## config.mk

```make
export PLATFORM = asap7
export DESIGN_NAME = rev_level_tracker
export DESIGN_NICKNAME = d
export VERILOG_FILES = /design/src/rtl/rev_level_tracker.sv
export SDC_FILE = /design/constraint.sdc
export NUM_CORES = 1
export LEC_CHECK = 0
export ABC_AREA = 1
export BUFFER_PORTS_ARGS = -buffer_cell BUFx2_ASAP7_75t_R
export CAP_MARGIN = 5
export CORE_MARGIN = 3
export CORE_UTILIZATION = 51
export CORNER = BC
export DETAILED_ROUTE_END_ITERATION = 10
export PLACE_DENSITY = 0.86
export SLEW_MARGIN = 10
export SYNTH_ARGS = -nofsm -noshare
export SYNTH_HDL_FRONTEND = slang
export SYNTH_SLANG_ARGS = --single-unit
export TNS_END_PERCENT = 50
```

## constraint.sdc

```tcl
# times in ps, capacitances in fF
create_clock -name clk -period 156 [get_ports clk]
set_clock_uncertainty 5 [all_clocks]
set_input_delay 39 -clock clk [delete_from_list [all_inputs] [get_ports clk]]
set_output_delay 39 -clock clk [all_outputs]
set_load 2 [all_outputs]
```

## src/rtl/rev_level_tracker.sv

```systemverilog
// Revolution level tracker: qualifies a requested level for HOLD_CYCLES samples, then ramps C one step per cycle.
// Optional overspeed flag on a sustained top level is built when REV_OVERSPEED_EN is defined.
module rev_level_tracker #(
  parameter int LEVEL_W     = 2,
  parameter int LEVELS      = 4,
  parameter int HOLD_CYCLES = 3,
  parameter int OVS_CYCLES  = 8
) (
  input  logic               clk,
  input  logic               reset,
  input  logic               A,
  input  logic [LEVEL_W-1:0] R,
  output logic [LEVEL_W-1:0] C,
  output logic               changed,
  output logic               busy,
  output logic               at_max
`ifdef REV_OVERSPEED_EN
  ,
  output logic               ovs
`endif
);

  localparam int CNT_W = (HOLD_CYCLES < 2) ? 1 : $clog2(HOLD_CYCLES + 1);
  localparam logic [LEVEL_W:0]   LEVELS_X = LEVELS[LEVEL_W:0];
  localparam logic [LEVEL_W-1:0] TOP_L    = LEVEL_W'(LEVELS - 1);
  localparam logic [CNT_W-1:0]   HOLD_L   = CNT_W'(HOLD_CYCLES);

  typedef enum logic [1:0] {
    S_OFF    = 2'd0,
    S_STEADY = 2'd1,
    S_QUAL   = 2'd2,
    S_RAMP   = 2'd3
  } state_t;

  state_t             r_state, w_state_nxt;
  logic [LEVEL_W-1:0] r_c, w_c_nxt;
  logic [LEVEL_W-1:0] r_cand, w_cand_nxt;
  logic [CNT_W-1:0]   r_cnt, w_cnt_nxt;
  logic               r_changed, w_changed_nxt;
  logic [LEVEL_W-1:0] w_tgt;
  logic [LEVEL_W-1:0] w_step;
  logic [CNT_W-1:0]   w_cnt_inc;

  assign w_tgt     = ({1'b0, R} < LEVELS_X) ? R : TOP_L;
  assign w_cnt_inc = r_cnt + CNT_W'(1);
  assign w_step    = (r_cand > r_c) ? (r_c + LEVEL_W'(1)) : (r_c - LEVEL_W'(1));

  always_comb begin
    w_state_nxt   = r_state;
    w_c_nxt       = r_c;
    w_cand_nxt    = r_cand;
    w_cnt_nxt     = r_cnt;
    w_changed_nxt = 1'b0;
    if (!A) begin
      w_state_nxt   = S_OFF;
      w_c_nxt       = '0;
      w_cnt_nxt     = '0;
      w_changed_nxt = (r_c != '0);
    end else begin
      case (r_state)
        S_OFF: begin
          w_state_nxt = S_STEADY;
        end
        S_STEADY: begin
          if (w_tgt != r_c) begin
            w_cand_nxt  = w_tgt;
            w_cnt_nxt   = CNT_W'(1);
            w_state_nxt = (HOLD_CYCLES == 1) ? S_RAMP : S_QUAL;
          end else begin
            w_state_nxt = S_STEADY;
          end
        end
        S_QUAL: begin
          if (w_tgt == r_cand) begin
            w_cnt_nxt   = w_cnt_inc;
            w_state_nxt = (w_cnt_inc >= HOLD_L) ? S_RAMP : S_QUAL;
          end else if (w_tgt == r_c) begin
            w_cnt_nxt   = '0;
            w_state_nxt = S_STEADY;
          end else begin
            w_cand_nxt  = w_tgt;
            w_cnt_nxt   = CNT_W'(1);
          end
        end
        S_RAMP: begin
          // cand is latched here; R is not looked at until STEADY again
          if (r_cand != r_c) begin
            w_c_nxt       = w_step;
            w_changed_nxt = 1'b1;
            w_state_nxt   = (w_step == r_cand) ? S_STEADY : S_RAMP;
          end else begin
            w_state_nxt   = S_STEADY;
          end
          if (w_state_nxt == S_STEADY) begin
            w_cnt_nxt = '0;
          end else begin
            w_cnt_nxt = r_cnt;
          end
        end
        default: begin
          w_state_nxt = S_OFF;
          w_c_nxt     = '0;
          w_cnt_nxt   = '0;
        end
      endcase
    end
  end

  always_ff @(posedge clk) begin
    if (reset) begin
      r_state   <= S_OFF;
      r_c       <= '0;
      r_cand    <= '0;
      r_cnt     <= '0;
      r_changed <= 1'b0;
    end else begin
      r_state   <= w_state_nxt;
      r_c       <= w_c_nxt;
      r_cand    <= w_cand_nxt;
      r_cnt     <= w_cnt_nxt;
      r_changed <= w_changed_nxt;
    end
  end

  assign C       = r_c;
  assign changed = r_changed;
  assign busy    = (r_state == S_QUAL) || (r_state == S_RAMP);
  assign at_max  = (r_c == TOP_L);

`ifdef REV_OVERSPEED_EN
  localparam int OVS_W = (OVS_CYCLES < 2) ? 1 : $clog2(OVS_CYCLES + 1);
  localparam logic [OVS_W-1:0] OVS_L = OVS_W'(OVS_CYCLES);

  logic [OVS_W-1:0] r_ovs_cnt;
  logic             r_ovs;
  logic [OVS_W-1:0] w_ovs_inc;

  assign w_ovs_inc = (r_ovs_cnt >= OVS_L) ? r_ovs_cnt : (r_ovs_cnt + OVS_W'(1));

  // Dwell counter at the top level; ovs is sticky until engine off or reset
  always_ff @(posedge clk) begin
    if (reset || !A) begin
      r_ovs_cnt <= '0;
      r_ovs     <= 1'b0;
    end else if ((r_state == S_STEADY) && (r_c == TOP_L)) begin
      r_ovs_cnt <= w_ovs_inc;
      r_ovs     <= r_ovs | (w_ovs_inc >= OVS_L);
    end else begin
      r_ovs_cnt <= '0;
      r_ovs     <= r_ovs;
    end
  end

  assign ovs = r_ovs;
`endif

endmodule

```

* Word level (Yosys, flattened, before mapping)
Cells that the tools add are included.
Operators by class: add/sub/neg operators 3, $lt $le $gt $ge 2, equality and inequality tests 15, multiplexer cells 22, bitwise gates (word level) 1, reduce and logical (&&, ||, !) cells 9
Operators with widths (count):
- $mux W2 | 14
- $ne A2 B2 Y1 const B | 4
- $pmux W2 S4 | 1
- $eq A2 B2 Y1 | 3
- $eq A2 B2 Y1 const B | 3
- $pmux W2 S3 | 1
- $mux W1 | 5
- $reduce_and A5 Y1 | 1
- $add A2 B1 Y2 const B | 2
- $eq A2 B1 Y1 const B | 2
- $ne A2 B2 Y1 | 2
- $pmux W2 S2 | 1
- $reduce_bool A2 Y1 | 2
- $ne A3 B3 Y1 const B | 1
- $reduce_and A3 Y1 | 1
- $reduce_bool A3 Y1 | 1
- $ge A2 B2 Y1 const B | 1
- $gt A2 B2 Y1 | 1
- $logic_not A2 Y1 | 1
- $reduce_and A2 Y1 | 1
- $reduce_or A2 Y1 | 1
- $sub A2 B1 Y2 const B | 1
- $logic_or A1 B1 Y1 | 1
- $not A1 Y1 | 1
Storage, ports and cells: flip-flop bits (word level) 9, bits of input ports 5, output and inout port bits 5, word-level logic and storage cells 57

* Longest topological paths before layout
Gate-level depths: netlist (run 1).
depth after elaboration 10, mapped depth 9, mapped depth without buffers 8

* Least setup slack after synthesis (run 1)
OpenSTA, ideal clock, no wires.
path kind register to register, start register r_c[1], in the netlist C[1], end register r_cand[0], library setup time 15.1 ps, arrival time 146.9 ps, required time 135.9 ps, slack -11.0 ps, stages on the path, launching flop included 9, path buffers 1, period minus slack after synthesis 167.0 ps, path through DFFHQNx1 > BUFx6f > XOR2x2 > NAND2x2 > NAND3x1 > NAND2x2 > NAND2x2 > OAI21x1 > AOI21x1
On the way: longest elaborated chain between the ends 3, elaborated cells between the ends (all ways) 5, classes of those cells eq/ne: 4; reduce/logical: 1
Ends and longest elaborated chain:
- from (decl) | line 36 | logic [LEVEL_W-1:0] r_c, w_c_nxt;
- from (signal assigned) | line 118 | r_c <= w_c_nxt;
- $eq A2 B2 Y1 or $ne A2 B2 Y1 (tied branches) | line 77, 65
- $ne A2 B2 Y1 (no source line)
- $reduce_and A5 Y1 (no source line) *
- to (signal assigned) | line 119 | r_cand <= w_cand_nxt;
- to (decl) | line 37 | logic [LEVEL_W-1:0] r_cand, w_cand_nxt;
Every way passes the cells marked *; elsewhere a longest branch is shown, timed or not. A chain may end at the register's enable or synchronous reset.

* Worst setup path in the final report (run 1)
start register r_c[1], in the netlist C[1], end register r_cnt[0]
On the way: longest elaborated chain between the ends 10, elaborated cells between the ends (all ways) 19, classes of those cells add/sub: 2; order compare: 1; eq/ne: 7; mux: 8; reduce/logical: 1
Ends and longest elaborated chain:
- $sub A2 B1 Y2, or another cell as far along | line 46 | assign w_step = (r_cand > r_c) ? (r_c + LEVEL_W'(1)) : (r_c - LEVEL_W'(1));
- $mux W2 | line 46
- $eq A2 B2 Y1 | line 90 | w_state_nxt = (w_step == r_cand) ? S_STEADY : S_RAMP;
- $mux W2 | line 90
- $mux W2 | line 87 | if (r_cand != r_c) begin
- $mux W2 | line 60 | case (r_state)
- $mux W2 | line 54 | if (!A) begin
- $eq A2 B1 Y1 | line 94 | if (w_state_nxt == S_STEADY) begin
- $ne A2 B2 Y1 (no source line)
- $reduce_and A3 Y1 (no source line)
- to (signal assigned) | line 120 | r_cnt <= w_cnt_nxt;
- to (decl) | line 38 | logic [CNT_W-1:0] r_cnt, w_cnt_nxt;
Parallel ways exist; a longest one is shown, timed or not. The select of a mux whose other input is x is not followed.

==> results.txt, run 1 <==
status: complete, but fails checks
violated checks: negative setup slack
R2R depth: 8
total number of vias: 746
die height: 10.5 um
critical path's slowest cell: DFFHQNx2
CTS clock-pin slew for the worst setup and hold paths: 13 ps
Nets: 121
power per cell area: 15,500 mW/mm^2
CTS Sinks: 9
Hold Path Depth: 4
FF-to-FF Start: C[1]
Total Wirelength: 211 um
Clock Power Share: 28.9%
Max Cap Violations: 0
CTS Buffer Depth: 2
Cell Int Power: 0.000160 W
RSZ-0062 raised after global routing: yes
crit path time final: 173 ps
Post-Synthesis Cells: 82
CTS Buf Count: 3
DP HPWL: 162 um
# DRC: 0
Synth Warn #: 1
Final Power: 0.000229 W
Synth top area share: 25.4%
Net Sw Frac: 30.0%
number of global-route vias before repair: 745
VDD IR max: 4.30 mV
crit path kind: reg -> reg
crit path max fanout: 5
Antenna Nets Post-Route: 0
NetSw: 0.0000686 W
Initial Util: 57.6%
Top FF cell, synth: DFFHQNx1
Cell variety after synth: 19
crit path from: C[1]
area leader, netlist: DFFHQNx1
Worst path max stage delay: 54 ps
Synth Cell Area: 10.3 um^2
fmax: 5770 MHz
ranking of synthesized cells by area: DFFHQNx1 25%, AOI21x1 9.0%, OAI21x1 7.9%
port bufs: 9
worst relative slew slack: 86.6%
core area: 17.9 um^2
CP required: 173 ps
CTS tree: done
Inst Count DP: 133
HP Class: in -> reg
I/O pin cnt: 10
fin crit share: 111%
n_diodes: 0
layout cell share with drive strength beyond 1: 55.7%
FP Rows: 15
Synth top cells by count: 14 x INVx1, 9 x DFFHQNx1, 8 x AOI21x1, 8 x NOR2x1
Post-Syn Area per Cell: 0.126 um^2
RePlAce Congestion: 0.473
global-route wire length before repair: 334 um
Flop pwr share: 40.5%
Finished Core Util: 82.4%
critical hold path startpoint: reset
Yosys reg bits: 9
DR pass1 iterations: 3
critical-path cell list: AND2x4 -> NOR2x2 -> OAI21x1 -> BUFx6f -> XOR2x1 -> OAI21x1 -> AOI21x1 -> NOR2x1
total gr overflow: 0
Setup crit start kind: flip-flop
fill cell count: 68
die width: 10.5 um
cts hold-fix bufs: 0
critical path's most frequent cell: OAI21x1
post-route insts no fill: 145
Fin Hold WS: 29.1 ps
Synth Net Count: 87
Area Overhead vs Synth: 43.2%
combinational share of power: 30.6%
asr flop ratio synth: 0%
largest net degree at the start of global routing: 8
post-route setup slack: -17.2 ps
Slew Limit Fails: 0
top-count cell post-synth: INVx1
Seq/Total Area, Yosys: 25.4%
CTS Root Cell: BUFx2
Final Hold Violating Endpoints: 0
final setup fails: 12
initial DRC count: 8
die area: 110 um^2
Crit. End Element: flip-flop
WL per Instance: 1.46 um
vias per cell: 5.14
Lkg Pwr: 12.0 nW
worst-margin pin slew: 42.9 ps
CP Data Arrival Time: 190 ps
htree depth: 1
Clk Latency, worst-skew pair: 29 ps
GRT Resource Usage Total: 2.42%
-- sequential cells by signal, indices dropped and copies added, names as in the netlist --
register / flops
C: 2
r_cand: 2
r_cnt: 2
r_state: 2
changed: 1
-- layout make-up --
| cell class | count | area, um^2 | share of cell area, % |
|---|---|---|---|
| Timing Repair Buffer | 33 | 3.46 | 23.4 |
| Sequential cell | 9 | 2.65 | 17.9 |
| Inverter | 16 | 0.846 | 5.72 |
| Clock buffer | 4 | 0.292 | 1.97 |
| Tap cell | 30 | 0.875 | 5.92 |
| Multi-Input combinational cell | 53 | 6.66 | 45.1 |
-- cell usage in the layout, fill, tap and decap left out, drive strengths merged --
master	n
BUF	37
NAND3	3
NAND2	7
OA21	7
AOI21	8
AND2	1
XNOR2	3
DFFHQN	9
AND4	1
XOR2	5
INV	16
OAI21	7
AO21	2
NOR2	8
OA22	1
-- critical path: cells and delay by family, from the launching register on --
| family | cells | cell delay (ps) |
|---|---|---|
| buffers and inverters | 1 | 17 |
| AO/OA/AOI/OAI | 3 | 33 |
| AND/OR/NAND/NOR | 3 | 38 |
| flip-flops | 1 | 54 |
| XOR/XNOR | 1 | 18 |
-- metal layers --
layer	share of wire (%)	up-vias	wire length (um)	GRT usage, %
M2	37	399	79	4.77
M4	12	4	26	1.81
M7	0	-	0	0
M6	0	0	0	0
M1	-	312	-	-
M3	48	31	102	4.59
M5	0.95	0	2	0.658
-- power groups by stage --
| stage | logic [W] | registers, W | clock network (W) |
|---|---|---|---|
| 2_1_floorplan | 0.0000445 | 0.0000953 | 0 |
| 3_3_place_gp | 0.0000602 | 0.0000954 | 0 |
| 3_5_place_dp | 0.0000609 | 0.0000954 | 0 |
| 4_1_cts | 0.0000640 | 0.0000926 | 0.0000676 |
| 5_1_grt | 0.0000723 | 0.0000927 | 0.0000711 |
| 6_report | 0.0000700 | 0.0000927 | 0.0000662 |
-- cells by family (layout without fill, tap and decap cells) --
group                  count (synthesis)  after routing  share of synthesized area, %
AND/OR/NAND/NOR                       20             20                          22.0
buffers and inverters                 20             53                          12.4
XOR/XNOR                               8              8                          13.1
flip-flops                             9              9                          25.4
AO/OA/AOI/OAI                         25             25                          27.0
-- worst paths after layout --
kind	endpoint	slack, ps
worst min-delay path	r_cand[1]	29
worst max-delay path	r_cnt[0]	-17
worst max register to register	r_cnt[0]	-17
worst min register to register	r_cand[1]	44
-- through the flow --
stage | TNS [ps] | cell area, um^2 | setup WS (ps)
final | -126 | 14.8 | -17.2
after global routing | -178 | 14.8 | -22.7
after CTS | -115 | 14.0 | -13.9
after detailed placement | -115 | 12.9 | -18.8
after global placement | -109 | 12.9 | -17.8
after floorplan | -57.2 | 10.3 | -11.0
-- repair_timing --
action,4_1_cts,5_1_grt
setup buffers,5,3
resized for setup,12,10
endpoints found under the setup margin,11,13
pin swaps,2,10
Power figures use the tool's default switching activity.
==> run 2, diff against run 1 <==
--- a/config.mk
+++ b/config.mk
@@ -9,10 +9,10 @@
 export BUFFER_PORTS_ARGS = -buffer_cell BUFx2_ASAP7_75t_R
 export CAP_MARGIN = 5
 export CORE_MARGIN = 3
-export CORE_UTILIZATION = 51
+export CORE_UTILIZATION = 53
 export CORNER = BC
 export DETAILED_ROUTE_END_ITERATION = 10
-export PLACE_DENSITY = 0.86
+export PLACE_DENSITY = 0.85
 export SLEW_MARGIN = 10
 export SYNTH_ARGS = -nofsm -noshare
 export SYNTH_HDL_FRONTEND = slang
==> constraint.sdc (replaced) <==
# times in ps, capacitances in fF
create_clock -name clk -period 200 [get_ports clk]
set_clock_uncertainty 5 [all_clocks]
set_input_delay 50 -clock clk [delete_from_list [all_inputs] [get_ports clk]]
set_output_delay 50 -clock clk [all_outputs]
set_load 2 [all_outputs]
==> run 2 against run 1 <==
Wire length decreased by 19%. Total power down 29%. Non-clock buffer count is 20 lower. The run now ends clean. Count of clock-buffer cells in the layout unchanged. Worst hold slack gained 5.3 ps. Cell area fell by 19%. Worst setup slack better by 28 ps. First-iteration DRC count is the same. Clock power shrank 23%. Cell count down 14%. Via count fell by 17%.
==> results.txt, run 2 (synthesized netlist as in run 1, its figures left out) <==
DP HPWL: 151 um
Setup crit start kind: flip-flop
WL per Instance: 1.37 um
global-route wire length before repair: 278 um
critical-path cell list: BUFx3 -> INVx1 -> BUFx2
crit path max fanout: 5
Max Cap Violations: 0
vias per cell: 4.97
CTS resizes: 0
crit path time final: 189 ps
RSZ-0062 raised after global routing: no
post-route setup slack: 10.5 ps
CTS Buffer Depth: 2
# DRC: 0
n_diodes: 0
FF-to-FF Start: C[0]
Clk Latency, worst-skew pair: 28 ps
worst-margin pin slew: 52.4 ps
cts hold-fix bufs: 0
total number of vias: 621
Cell Int Power: 0.000114 W
TNS Setup: 0 ps
most common cell after layout, fill and taps aside: INVx1
CTS tree: done
largest net degree at the start of global routing: 8
core area: 17.7 um^2
Lkg Pwr: 7.76 nW
layout cell share with drive strength beyond 1: 36.8%
CTS Root Cell: BUFx2
VDD IR max: 3.72 mV
CTS Buf Count: 3
CP required: 145 ps
power per cell area: 13,700 mW/mm^2
htree depth: 1
die area: 108 um^2
Total Wirelength: 171 um
Initial Util: 58.3%
critical hold path startpoint: R[1]
Fin Hold WS: 34.4 ps
number of global-route vias before repair: 609
post-CTS setup buffers: 0
Final Hold Violating Endpoints: 0
cell family with most CP delay: flip-flops
CTS clock-pin slew for the worst setup and hold paths: 14 ps
most frequent cells in the layout: 14 x INVx1, 13 x BUFx2, 9 x DFFHQNx1
crit path kind: reg -> out
RePlAce Congestion: 0.513
Net Sw Frac: 30.0%
port bufs: 9
initial DRC count: 8
Final Power: 0.000163 W
worst relative slew slack: 83.6%
Worst path max stage delay: 54 ps
Crit. End Element: primary output
HP Class: in -> reg
die height: 10.4 um
combinational share of power: 23.7%
CP Data Arrival Time: 134 ps
worst path bufs/invs: 3
status: complete, no violations
Area Overhead vs Synth: 15.7%
NetSw: 0.0000489 W
total gr overflow: 0
post-route insts no fill: 125
critical path's slowest cell: DFFHQNx1
Inst Count DP: 121
CTS Sinks: 9
FP Rows: 15
Antenna Nets Post-Route: 0
DR pass1 iterations: 2
fill cell count: 103
Clock Power Share: 31.4%
crit path from: C[0]
GRT Resource Usage Total: 2.01%
I/O pin cnt: 10
fmax: 5280 MHz
die width: 10.4 um
Nets: 101
final setup fails: 0
Slew Limit Fails: 0
pre-CTS setup slack: 12.9 ps
fin crit share: 94.7%
Flop pwr share: 45.0%
==> run 2: cell count changes in the layout (fill, tap and decap cells not counted) <==
cell      change
BUFx2         +4
BUFx3        -13
BUFx6f       -11
DFFHQNx1      +2
DFFHQNx2      -2
INVx1         +4
INVx2         -2
INVx4         -2
NAND3x1       +1
NAND3x2       -1
NOR2x1        +2
NOR2x2        -2
==> run 2: tightest hold or removal path, delay by kind of cell <==
family | cells | cell delay [ps]
AOI/OAI and AO/OA | 2 | 15
buffers and inverters | 1 | 14
==> run 2: per-stage QoR <==
step | util (%) | area, um^2
2_1_floorplan | - | 10.3
3_3_place_gp | 65.8 | 11.6
3_5_place_dp | 65.8 | 11.6
4_1_cts | 67.4 | 11.9
5_1_grt | 67.4 | 11.9
6_report | 67.4 | 11.9
==> run 2: final timing paths <==
kind,to,slack [ps],cells past startpoint
setup / recovery,C[0],11,3
hold / removal,r_cand[1],34,3
setup reg to reg,r_cand[0],20,7
hold reg to reg,r_cnt[1],45,3
==> run 2: cell type report <==
class                           count  area (um^2)  area share [%]
Sequential cell                     9         2.62            22.0
Inverter                           16        0.729            6.11
Multi-Input combinational cell     53         6.42            53.7
Timing Repair Buffer               13         1.01            8.42
Tap cell                           30        0.875            7.33
Clock buffer                        4        0.292            2.44
==> run 2: power groups by stage <==
stage / logic (W) / registers (W) / clock network, W
floorplan: 0.0000345 / 0.0000744 / 0
global placement: 0.0000383 / 0.0000756 / 0
detailed placement: 0.0000387 / 0.0000756 / 0
CTS: 0.0000388 / 0.0000734 / 0.0000511
global route: 0.0000403 / 0.0000734 / 0.0000545
finish: 0.0000387 / 0.0000734 / 0.0000512
==> run 2: metal layers <==
metal / GRT usage [%] / vias up / routed length (um)
M7: 0 / - / 0
M2: 4.00 / 324 / 74
M1: - / 273 / -
M5: 0.552 / 0 / 3
M3: 3.67 / 19 / 74
M4: 1.64 / 5 / 19
M6: 0 / 0 / 0
==> run 3, diff against run 2 <==
--- a/config.mk
+++ b/config.mk
@@ -12,7 +12,7 @@
 export CORE_UTILIZATION = 53
 export CORNER = BC
 export DETAILED_ROUTE_END_ITERATION = 10
-export PLACE_DENSITY = 0.85
+export PLACE_DENSITY = 0.75
 export SLEW_MARGIN = 10
 export SYNTH_ARGS = -nofsm -noshare
 export SYNTH_HDL_FRONTEND = slang
==> run 3 against run 2 <==
Fmax is 0.36% higher. Worst setup slack better by 0.68 ps. Worst hold slack got worse by 1.4 ps. Utilization fell by 0.082 points. Count of clock-buffer cells in the layout unchanged. Total power increased by 17%. Die area unchanged. Combinational power shrank 4%. Register-to-register slack worse by 4 ps. Sequential share of layout area hardly changed. Critical endpoint unchanged. Largest power group is now the clock network.
==> results.txt, run 3 (synthesized netlist as in run 1, its figures left out) <==
Total Wirelength: 157 um
number of global-route vias before repair: 628
CTS resizes: 0
crit path from: C[0]
critical path's slowest cell: DFFHQNx1
DR pass1 iterations: 2
die area: 108 um^2
Clk Latency, worst-skew pair: 29 ps
Slew Limit Fails: 0
status: complete, no violations
crit path time final: 189 ps
DP HPWL: 144 um
Final Hold Violating Endpoints: 0
vias per cell: 5.13
CTS clock-pin slew for the worst setup and hold paths: 15 ps
total gr overflow: 0
fin crit share: 94.4%
post-route insts no fill: 123
GRT M2 Usage: 4.02%
CTS Sinks: 9
crit path kind: reg -> out
power per cell area: 16,100 mW/mm^2
pre-CTS setup slack: 14.4 ps
n_diodes: 0
htree depth: 1
M4 GRT Util: 1.86%
layout cell share with drive strength beyond 1: 35.5%
GR peak layer: M2
CP Data Arrival Time: 134 ps
worst relative slew slack: 82.5%
I/O pin cnt: 10
Setup crit start kind: flip-flop
final setup fails: 0
worst-margin pin slew: 55.9 ps
RSZ-0062 raised after global routing: no
most common cell after layout, fill and taps aside: INVx1
FF-to-FF Start: C[1]
GRT M3 Usage: 3.45%
RePlAce Congestion: 0.505
TNS Setup: 0 ps
CTS Buffer Depth: 2
FP Rows: 15
crit path max fanout: 5
Initial Util: 58.3%
post-CTS setup buffers: 0
VDD IR max: 4.72 mV
Max Cap Violations: 0
Final Power: 0.000191 W
fill cell count: 106
Worst path max stage delay: 54 ps
fmax: 5300 MHz
post-route setup slack: 11.2 ps
port bufs: 9
die height: 10.4 um
die width: 10.4 um
most frequent cells in the layout: 14 x INVx1, 12 x BUFx2, 9 x DFFHQNx1
cts hold-fix bufs: 0
Crit. End Element: primary output
Hold Path Depth: 3
WHS Endpoint: r_cand[1]
# DRC: 0
Worst R2R Setup Slack: 16 ps
R2R depth: 7
global-route wire length before repair: 273 um
Fin Hold WS: 33.0 ps
Antenna Nets Post-Route: 0
critical-path cell list: BUFx3 -> INVx1 -> BUFx2
R2R Path End: r_cand[0]
CTS Buf Count: 3
HP Class: in -> reg
initial DRC count: 7
GRT Resource Usage Total: 1.98%
Area Overhead vs Synth: 15.5%
Lkg Pwr: 7.65 nW
WL per Instance: 1.28 um
CP required: 145 ps
Nets: 99
critical hold path startpoint: R[1]
core area: 17.7 um^2
CTS tree: done
largest net degree at the start of global routing: 8
Inst Count DP: 119
total number of vias: 631
CTS Root Cell: BUFx2
[run 3: cell count changes in the layout (fill, tap and decap cells not counted)]
cell	change
BUFx12	+1
BUFx2	-1
BUFx3	-2
[run 3: per-stage QoR]
stage | area [um^2] | util [%]
after floorplan | 10.3 | -
after global placement | 11.5 | 64.8
after detailed placement | 11.5 | 64.8
after CTS | 11.9 | 67.3
after global routing | 11.9 | 67.3
final | 11.9 | 67.3
[run 3: worst max path at each step]
stage | end | depth (start not counted)
2_1_floorplan | r_cand[0] | 8
3_3_place_gp | r_cand[1] | 8
3_5_place_dp | r_cand[1] | 8
4_1_cts | C[0] | 3
5_1_grt | C[0] | 3
6_report | C[0] | 3
[run 3: area by class of cell]
cell class | count | area, um^2 | area share (%)
Clock buffer | 4 | 0.452 | 3.79
Inverter | 16 | 0.729 | 6.11
Multi-Input combinational cell | 53 | 6.42 | 53.8
Sequential cell | 9 | 2.62 | 22.0
Tap cell | 30 | 0.875 | 7.33
Timing Repair Buffer | 11 | 0.831 | 6.97
[run 3: power breakdown]
part | switching [W] | total [W] | internal (W)
combinational | 0.0000205 | 0.0000371 | 0.0000165
sequential | 0.00000316 | 0.0000739 | 0.0000707
clock | 0.0000269 | 0.0000805 | 0.0000535
[run 3: critical path: cells and delay by family (launching register included)]
family	cells	cell delay, ps
flops	1	54
buf+inv	3	50
[run 3: layer usage]
| metal | vias up | wire length, um |
|---|---|---|
| M7 | - | 0 |
| M6 | 0 | 0 |
| M5 | 0 | 2 |
| M4 | 5 | 21 |
| M3 | 29 | 70 |
| M2 | 325 | 63 |
| M1 | 272 | - |
